==> src/rtl/s4ga_stream.sv <==
// s4ga_stream: serially configured K-LUT overlay with a stallable config stream.
// Each accepted beat shifts the N-bit history; a mask-final beat evaluates one LUT
// into it, and the last LUT of a frame also updates pins_out.
module s4ga_stream #(
  parameter int unsigned N    = 71,
  parameter int unsigned K    = 5,
  parameter int unsigned I    = 4,
  parameter int unsigned O    = 8,
  parameter int unsigned SI_W = 4,
  parameter int unsigned FC_W = 16
) (
  input  logic            clk,
  input  logic            rst,
  input  logic [SI_W-1:0] si,
  input  logic            si_valid,
  input  logic [I-1:0]    pins_in,
  output logic [O-1:0]    pins_out,
  output logic            out_valid,
  output logic [FC_W-1:0] frames,
  output logic            debug
);

  localparam int unsigned N_W       = $clog2(N);
  localparam int unsigned SEL_W     = 1 << N_W;
  localparam int unsigned M         = 1 << K;
  localparam int unsigned IDX_SEGS  = (N_W + SI_W - 1) / SI_W;
  localparam int unsigned MASK_SEGS = (M + SI_W - 1) / SI_W;
  localparam int unsigned LL        = K * IDX_SEGS + MASK_SEGS;
  localparam int unsigned MAX_SEGS  = (IDX_SEGS > MASK_SEGS) ? IDX_SEGS : MASK_SEGS;
  localparam int unsigned IDX_W     = IDX_SEGS * SI_W;
  localparam int unsigned ACC_W     = ((MAX_SEGS > 1) ? (MAX_SEGS - 1) : 1) * SI_W;
  localparam int unsigned CUR_W     = ACC_W + SI_W;
  localparam int unsigned K_CW      = $clog2(K + 1);
  localparam int unsigned SEG_W     = $clog2(MAX_SEGS + 1);

  logic [N_W-1:0]   n;
  logic [K_CW-1:0]  k;
  logic [SEG_W-1:0] seg;
  logic [ACC_W-1:0] acc;
  logic [K-1:0]     ins;
  logic             q;
  logic [N-1:0]     hist;
  logic [I-1:0]     smp;

  logic [CUR_W-1:0] cur;
  logic [IDX_W-1:0] idx;
  logic [M-1:0]     lut_mask;
  logic             idx_phase;
  logic             last_seg;
  logic             frame_start;
  logic             mask_final;
  logic             frame_end;
  logic [I-1:0]     smp_eff;
  logic [SEL_W-1:0] sel_vec;
  logic             in_bit;
  logic             lut;
  logic             half;
  logic             b;
  logic [O-1:0]     tap;

  // Beat classification and field assembly (current segment appended LS)
  always_comb begin
    cur         = {acc, si};
    idx         = cur[IDX_W-1:0];
    lut_mask    = cur[M-1:0];
    idx_phase   = (k != K_CW'(K));
    last_seg    = idx_phase ? (seg == SEG_W'(IDX_SEGS - 1)) : (seg == SEG_W'(MASK_SEGS - 1));
    frame_start = (n == '0) && (k == '0) && (seg == '0);
    mask_final  = !idx_phase && last_seg;
    frame_end   = mask_final && (n == N_W'(N - 1));
  end

  // Index decode; the frame's first beat sees pins_in before it lands in smp
  always_comb begin
    smp_eff          = frame_start ? pins_in : smp;
    sel_vec          = '0;
    sel_vec[N-1:0]   = hist;
    sel_vec[N+I-1:N] = smp_eff;
    sel_vec[SEL_W-3] = q;
    sel_vec[SEL_W-2] = 1'b0;
    sel_vec[SEL_W-1] = 1'b1;
    in_bit           = ((idx >> N_W) == '0) ? sel_vec[idx[N_W-1:0]] : 1'b0;
  end

  // LUT evaluation, half-LUT for q, and the bit shifted into the history
  always_comb begin
    lut  = lut_mask[ins];
    half = lut_mask[{1'b0, ins[K-2:0]}];
    b    = mask_final ? lut : hist[N-1];
  end

  // pins_out[j] is LUT N-1-j; it entered hist LL*j beats ago and has rotated since
  assign tap[0] = lut;
  for (genvar j = 1; j < O; j++) begin : g_tap
    assign tap[j] = hist[(LL * j - 1) % N];
  end

  // Sequencer and state; everything but out_valid holds on idle cycles
  always_ff @(posedge clk) begin
    if (rst) begin
      n         <= '0;
      k         <= '0;
      seg       <= '0;
      acc       <= '0;
      ins       <= '0;
      q         <= 1'b0;
      hist      <= '0;
      smp       <= '0;
      pins_out  <= '0;
      out_valid <= 1'b0;
      frames    <= '0;
      debug     <= 1'b0;
    end else begin
      out_valid <= 1'b0;
      if (si_valid) begin
        acc   <= cur[ACC_W-1:0];
        hist  <= {hist[N-2:0], b};
        debug <= (idx_phase && last_seg) ? in_bit : b;
        if (frame_start) smp <= pins_in;
        if (last_seg) seg <= '0;
        else          seg <= seg + 1'b1;
        if (idx_phase && last_seg) begin
          ins <= {ins[K-2:0], in_bit};
          k   <= k + 1'b1;
        end
        if (mask_final) begin
          q <= half;
          k <= '0;
          n <= (n == N_W'(N - 1)) ? '0 : n + 1'b1;
        end
        if (frame_end) begin
          pins_out  <= tap;
          out_valid <= 1'b1;
          frames    <= frames + 1'b1;
        end
      end
    end
  end

endmodule

==> config.mk <==
export PLATFORM = asap7
export DESIGN_NAME = s4ga_stream
export DESIGN_NICKNAME = d
export VERILOG_FILES = /design/src/rtl/s4ga_stream.sv
export SDC_FILE = /design/constraint.sdc
export NUM_CORES = 1
export LEC_CHECK = 0
export BUFFER_PORTS_ARGS = -buffer_cell BUFx2_ASAP7_75t_R
export CAP_MARGIN = 25
export CORE_ASPECT_RATIO = 1.75
export CORE_MARGIN = 1.2
export CORE_UTILIZATION = 40
export CORNER = TC
export CTS_BUF_LIST = BUFx4_ASAP7_75t_R
export CTS_CLUSTER_DIAMETER = 15
export DETAILED_ROUTE_END_ITERATION = 7
export SYNTH_ARGS = -nofsm -noshare
export SYNTH_HDL_FRONTEND = slang
export SYNTH_SLANG_ARGS = --single-unit
export TNS_END_PERCENT = 5
==> constraint.sdc <==
# times in ps, capacitances in fF
create_clock -name clk -period 400 [get_ports clk]
set_clock_uncertainty 20 [all_clocks]
set_input_delay 80 -clock clk [delete_from_list [all_inputs] [get_ports clk]]
set_output_delay 80 -clock clk [all_outputs]
set_load 3 [all_outputs]
**After elaboration in Yosys (flattened, before gate mapping)**

Cells that the tools add are included.

- Output and inout port bits: 26
- Bits in registers: 149
- Logic and storage cells: 56
- Bits of input ports: 11

- Mux-type cells: 16
- Equality and inequality tests: 4
- Add/sub/neg operators: 4
- Reductions and logical operators: 16
- Bitwise operators: 1
- Magnitude comparators: 3

Operator list:

| kind | number |
|---|---|
| adder 16 x 1 -> 16 bit (second input constant) | 1 |
| logical NOT 8 bit | 1 |
| less-than comparator 7 x 8 -> 1 bit (second input constant) | 1 |
| two-way mux 1 bit | 8 |
| two-way mux 4 bit | 2 |
| AND reduction 2 bit | 4 |
| adder 7 x 1 -> 7 bit (second input constant) | 1 |
| binary-select mux 1 bit (select 7 bit) | 1 |
| equality test 7 bit (second input constant) | 1 |
| logical NOT 7 bit | 1 |
| two-way mux 7 bit | 1 |
| less-than comparator 4 x 6 -> 1 bit (second input constant) | 1 |
| less-than comparator 5 x 6 -> 1 bit (second input constant) | 1 |
| two-way mux 3 bit | 2 |
| binary-select mux 1 bit (select 5 bit) | 1 |
| logical AND 1 bit | 5 |
| adder 4 x 1 -> 4 bit (second input constant) | 1 |
| binary-select mux 1 bit (select 4 bit) | 1 |
| equality test 4 x 1 -> 1 bit (second input constant) | 1 |
| equality test 4 x 3 -> 1 bit (second input constant) | 1 |
| logical NOT 4 bit | 1 |
| adder 3 x 1 -> 3 bit (second input constant) | 1 |
| logical NOT 3 bit | 1 |
| inequality test 3 bit (second input constant) | 1 |
| other kinds (4) | 4 |

**Logic depth before layout (Yosys ltp)**

Gate-level depths: netlist (run 1).

- Depth after elaboration: 8
- Mapped depth: 9

**Worst setup path after synthesis (run 1)**

Ideal clock, no wire load.

- Path type: input to register
- Start: input si_valid
- End: register frames[14]
- Arrival: 345.2 ps
- Path slack: 14.0 ps
- Stages on the path: 7
- Library setup time: 20.8 ps
- Buffers on the path: 0
- Path through: INVx2 -> OR4x1 -> OR5x1 -> OR3x1 -> OR3x1 -> OR5x1 -> AOI21x1

- Longest elaborated chain between the ends: 1

Ends and longest elaborated chain:

| item | RTL line | text |
|---|---|---|
| start, declared | 15 | `input logic si_valid,` |
| AND reduction 2 bit (no line) | - |  |
| end signal, assigned | 134 | `frames <= frames + 1'b1;` |
| end, declared | 19 | `output logic [FC_W-1:0] frames,` |

Every way passes these cells.
A chain may end at the register's enable or synchronous reset.

**Final worst setup path (run 1)**

- Start: register n[3]
- End: register frames[14]

- Longest elaborated chain between the ends: 3

Ends and longest elaborated chain:

| item | RTL line | text |
|---|---|---|
| start, declared | 36 | `logic [N_W-1:0] n;` |
| start signal, assigned | 129 | `n <= (n == N_W'(N - 1)) ? '0 : n + 1'b1;` |
| equality test 7 bit | 70 | `frame_end = mask_final && (n == N_W'(N - 1));` |
| logical AND 1 bit | 70 |  |
| AND reduction 2 bit (no line) | - |  |

Every way passes these cells.

==> impl_results.md, run 1 <==
* Outcome: complete, no violations
* Clock Latency Late Sink at 78 ps
* CP max FO at 4
* P&R area growth vs syn at 8.47%
* Setup TNS at 0 ps
* Worst hold-check path type: input pin to register
* Maximum achievable frequency at around 2800 MHz
* CP Capture Type: register
* Die height at 24.0 µm
* Min-delay src: rst
* Worst endpoint data arrival time at 406 ps
* Avg Vias per Cell at 6.93
* DR WL/cell at 1.94 µm
* Worst r2r src: n[3]$_SDFFE_PP0P_
* Setup repair bufs after CTS at 0
* Core area at 261 µm²
* Maximum VDD drop at 0.00210 V
* Slew @ Worst Pin at a little under 200 ps
* CTS max path bufs at 2
* Power per cell area at between 7000 and 8000 nW/µm²
* Filler cells at ~1,400
* Cell internal pwr at approximately 630 µW
* Die ar. at 353 µm²
* Crit-path cells: AND4x1, NAND2x1, OR5x1, OR3x1, OR3x1, OR5x1, AOI21x1
* Warnings from Yosys at 1
* Total gr overflow at 0
* Cts hold-fix bufs at 0
* Clock transition at path regs at 25 ps
* Num CTS Buffers at 17
* Die X at 14.7 µm
* IO Pins at 37
* Critical Path RT at 445 ps
* Post-Synthesis Cells at around 850
* P_leak at 98.7 nW
* Max Slew Vio Count at 0
* Critical path launch point type: register
* Fin crit share at 0.904
* Register-to-register setup slack at 39 ps
* Post-Syn Nets at 859
* Dominant synthesized flop cell: DFFHQNx1
* Post-route ant nets at 0
* R2r endpoint: frames[14]$_SDFFE_PP0P_
* Critical path class: register to register
* Largest net degree at the start of global routing at 137
* First-pass GRT wire length at 3290 µm
* CP peak stage delay at ~69 ps
* Routability Congestion at 0.566
* Sw frac at 0.291
* Clock Power Share at 0.296
* CTS sink cnt at 149
* Initial Utilization at 0.407
* Reg2reg path depth at 7
* Final min period at 361 ps
* Share of cells above drive strength 1 at 0.347
* Sequential element share of the synthesized area at 0.408
* DRT Pass-1 Iters at 4
* Area used by multi-input combinational logic at 53.5 µm²
* Max Cap Violations at 0
* Net switching power at 257 µW
* Post-route DRC violation count at 0
* CP max-delay cell: DFFHQNx1
* Unrepaired setup endpoints after global routing: false
* Tot GR Track Use at 0.0721
* Vias in the first global route at 6,692
* Register area at 43.4 µm²
* Worst setup startpoint: n[3]$_SDFFE_PP0P_
* Final Setup Violations at 0
* Post-synthesis cell type count at 29
* Comb pwr share at 0.158
* Via count of the routed design at 7,226
* DR iter-0 viols at 181
* Asr flop ratio synth at 0
* Drt total wl at about 2000 µm
* Fin util at 0.441
* Hold Fails Final Rpt at 0
* Sequential power share at 0.546
* Nets@finish at roughly 900
* CTS tree: done
* Register bit total from synthesis at ~150
* IO buf count at 36
* Worst hold endpoint: frames[5]$_SDFFE_PP0P_
* CTS H-tree depth at 4
* Worst-case headroom to the max-slew limit at 0.386
* Syn avg cell area at 0.125 µm²
* FP Rows at 79
* Hold depth at 2
* N_diodes at 0
* Cts repair resizes at 0
* Clk root buf: BUFx4
* Synthesized area at 106 µm²
* Post-DP HPWL at 1340 µm
## power groups by stage
| stage | registers [mW] | clock network (mW) | logic, mW |
|---|---|---|---|
| 6_report | 0.483 | 0.262 | 0.139 |
| 5_1_grt | 0.484 | 0.279 | 0.147 |
| 3_5_place_dp | 0.501 | 0 | 0.138 |
| 2_1_floorplan | 0.499 | 0 | 0.122 |
| 3_3_place_gp | 0.501 | 0 | 0.138 |
| 4_1_cts | 0.483 | 0.266 | 0.138 |
## metal layers
metal,global-route usage,part of all wire,wire [µm]
M7,0,0,0
M6,0,0,0
M4,0.0230,0.053,108
M3,0.154,0.54,1090
M5,0.0185,0.020,40
M2,0.154,0.39,786
## kinds of logic after synthesis
| family | after synthesis | share of synthesized area |
|---|---|---|
| AO/OA/AOI/OAI | 214 | 0.231 |
| AND/OR/NAND/NOR | 302 | 0.256 |
| flip-flops | 149 | 0.408 |
| XOR/XNOR | 11 | 0.0166 |
| buffers and inverters | 172 | 0.0884 |
## state kept, by name (all words and copies together) (netlist names)
| signal | count |
|---|---|
| frames | 16 |
| debug | 1 |
| acc | 28 |
| q | 1 |
| k | 3 |
| ins | 5 |
| pins_out | 8 |
| seg | 4 |
| out_valid | 1 |
| hist | 71 |
| smp | 4 |
| n | 7 |
## critical path: cells and delay by family (launching register included)
kind	cells	cell delay, ps
AO/OA/AOI/OAI	1	14
flip-flops	1	69
AND/OR/NAND/NOR	6	244
## Yosys cell counts (all sizes together), types with 11 or more instances
cell type / count / area, µm²
DFFHQN: 149 / 43.4
OAI21: 13 / 1.52
OR5: 11 / 1.28
OR4: 11 / 1.12
BUF: 61 / 4.53
AO21: 18 / 1.57
AND3: 23 / 2.03
INV: 111 / 4.87
NAND2: 177 / 15.5
OR3: 32 / 2.80
AND2: 18 / 1.57
OA211: 162 / 18.9
## worst max path at each step
| stage | depth (start not counted) | endpoint |
|---|---|---|
| finish | 7 | frames[14]$_SDFFE_PP0P_ |
| global route | 7 | frames[14]$_SDFFE_PP0P_ |
| CTS | 7 | frames[14]$_SDFFE_PP0P_ |
| detailed placement | 8 | frames[14]$_SDFFE_PP0P_ |
| global placement | 8 | frames[14]$_SDFFE_PP0P_ |
| floorplan | 7 | frames[14]$_SDFFE_PP0P_ |
## cell usage in the layout (no fill, tap or decap), drive strengths merged, types with 6 or more instances in the layout
master,instances
OR3,32
AO21,18
DFFHQN,149
OA211,162
OR2,7
INV,125
BUF,83
XNOR2,8
OAI21,13
NAND2,177
AND3,23
OA21,8
NOR2,10
AND4,10
AOI21,6
OR4,11
AND2,18
OR5,11
## metrics by stage
stage                     hold slack, ps  worst slack [ps]  area [µm²]  total power, mW  instances
final                               8.98              38.6         115            0.884       1042
after global routing                3.01              28.3         115            0.910       1042
after CTS                           5.66              41.1         115            0.887       1041
after detailed placement            37.6              7.58         112            0.639       1009
after global placement              39.0              9.22         112            0.639       1009
after floorplan                     34.7              14.0         106            0.621        848
## final cells by class
cell class	instances	share of cell area
multi-input combinational	527	0.464
sequential	149	0.376
timing repair buffer	65	0.0521
inverter	111	0.0425
clock buffer	18	0.0159
tap	158	0.0399
clock inverter	14	0.00922
Power figures use the tool's default switching activity.
==> inputs of run 2 (changes only) <==
CELL_PAD_IN_SITES_DETAIL_PLACEMENT = 1   (was unset)
CELL_PAD_IN_SITES_GLOBAL_PLACEMENT = 2   (was unset)
PLACE_DENSITY_LB_ADDON = 0.1   (was unset)
==> impl_results.md, run 2 (synthesis gave the netlist of run 1 again) <==
* CTS H-tree depth at 4
* First-pass GRT wire length at ~3700 µm
* Drt total wl at 2320 µm
* Comb pwr share at 0.160
* P_leak at 98.8 nW
* Worst hold-check path type: input pin to register
* Min-delay src: rst
* Cts hold-fix bufs at 0
* Final Setup Violations at 0
* Worst r2r src: n[5]$_SDFFE_PP0P_
* Worst setup startpoint: n[5]$_SDFFE_PP0P_
* Critical Path RT at 444 ps
* Placed cells at 1,011
* Worst-case headroom to the max-slew limit at 0.192
* Num CTS Buffers at 17
* Clock Power Share at 0.296
* N_diodes at 0
* Initial Utilization at 0.407
* Clk root buf: BUFx4
* Max Cap Violations at 0
* Die ar. at 353 µm²
* FP Rows at 79
* Cell internal pwr at 626 µW
* Hold Fails Final Rpt at 0
* Core area at 261 µm²
* Sw frac at 0.294
* Dpl ws at 14.9 ps
* Most frequent cells in the layout: 177 x NAND2x1, 162 x OA211x2, 149 x DFFHQNx1, 109 x INVx1, 35 x BUFx2
* Maximum achievable frequency at 2700 MHz
* Avg Vias per Cell at between 7 and 8
* Tot GR Track Use at 0.0822
* Finished Cell Area at 115 µm²
* Worst endpoint data arrival time at 414 ps
* Net switching power at 261 µW
* Post-route ant nets at 0
* Share of cells above drive strength 1 at 0.348
* Largest register FFs at 71
* CP Capture Type: register
* Die X at 14.7 µm
* Sequential power share at 0.544
* Post-route DRC violation count at 0
* Clock Latency Late Sink at 79 ps
* Unrepaired setup endpoints after global routing: false
* Vias in the first global route at ~7,300
* Routability Congestion at 0.558
* IO Pins at 37
* Via count of the routed design at 7,411
* CTS tree: done
* Setup repair bufs after CTS at 0
* Setup TNS at 0 ps
* Cts repair resizes at 0
* Die height at 24.0 µm
* Final min period at 370 ps
* Fin crit share at 0.925
* CTS sink cnt at 149
* P&R area growth vs syn at 8.50%
* Critical path class: register to register
* Placed cell area at about 110 µm²
* Largest net degree at the start of global routing at 137
* CP max FO at 4
* DR WL/cell at 2.22 µm
* CTS max path bufs at 2
* Layout Cells excl Fill at 1,043
* Commonest non-fill, non-tap cell in the layout: NAND2x1
* Slew @ Worst Pin at between 200 and 300 ps
* Fin util at 0.441
* Largest regs: hist (71), acc (28), frames (16)
* Maximum VDD drop at 0.00245 V
* IO buf count at 36
* Nets@finish at 884
* Power per cell area at between 7000 and 8000 nW/µm²
* Clock transition at path regs at 28 ps
* Final setup margin at approximately 30 ps
* Critical path launch point type: register
* Post-DP HPWL at 1590 µm
* Max Slew Vio Count at 0
* Total gr overflow at 0
* Outcome: complete, no violations
* DR iter-0 viols at 182
* DRT Pass-1 Iters at 4
* Reg with most FFs: hist
==> run 2: cell types whose count changed in the layout (fill, tap and decap cells not counted) <==
cell	previous run	this run
BUFx6f	6	8
BUFx24	1	0
BUFx16f	0	1
INVx2	6	3
BUFx10	1	0
INVx3	4	5
INVx5	2	1
BUFx3	21	22
INVx4	4	6
==> run 2: worst max-delay path, cell delays in order (launching register included) <==
cell and delay (ps):
DFFHQNx1 70, AND4x1 43, NAND2x1 20, OR5x1 54, OR3x1 36, OR3x1 39
OR5x1 56, AOI21x1 16
==> run 2: metal layers <==
| layer | vias up | routed length (µm) | track usage |
|---|---|---|---|
| M2 | 4201 | 863 | 0.164 |
| M4 | 47 | 88 | 0.0193 |
| M7 | - | 0 | 0 |
| M3 | 209 | 1310 | 0.188 |
| M1 | 2954 | - | - |
| M5 | 0 | 57 | 0.0237 |
| M6 | 0 | 0 | 0 |
==> run 2: layout make-up <==
class	instances	area, µm²
fill	1676	146
multi-input combinational	527	53.5
sequential	149	43.4
timing repair buffer	67	6.07
inverter	111	4.90
tap	158	4.61
clock buffer	18	1.84
clock inverter	13	1.04
==> run 2: final timing paths <==
path	to	slack, ps	cells after the start
max	frames[14]$_SDFFE_PP0P_	30	7
min	frames[5]$_SDFFE_PP0P_	8	2
max reg2reg	frames[14]$_SDFFE_PP0P_	30	7
min reg2reg	frames[14]$_SDFFE_PP0P_	39	1
==> run 2: power groups by stage <==
stage | logic [mW] | registers [mW] | clock network [mW]
detailed placement | 0.141 | 0.502 | 0
global route | 0.150 | 0.485 | 0.282
floorplan | 0.122 | 0.499 | 0
finish | 0.142 | 0.483 | 0.263
CTS | 0.142 | 0.483 | 0.269
global placement | 0.139 | 0.501 | 0
==> run 2: metrics by stage <==
stage	power (mW)	hold slack, ps
global placement	0.640	39.2
floorplan	0.621	34.7
CTS	0.894	4.98
finish	0.887	7.90
detailed placement	0.643	38.1
global route	0.917	1.19
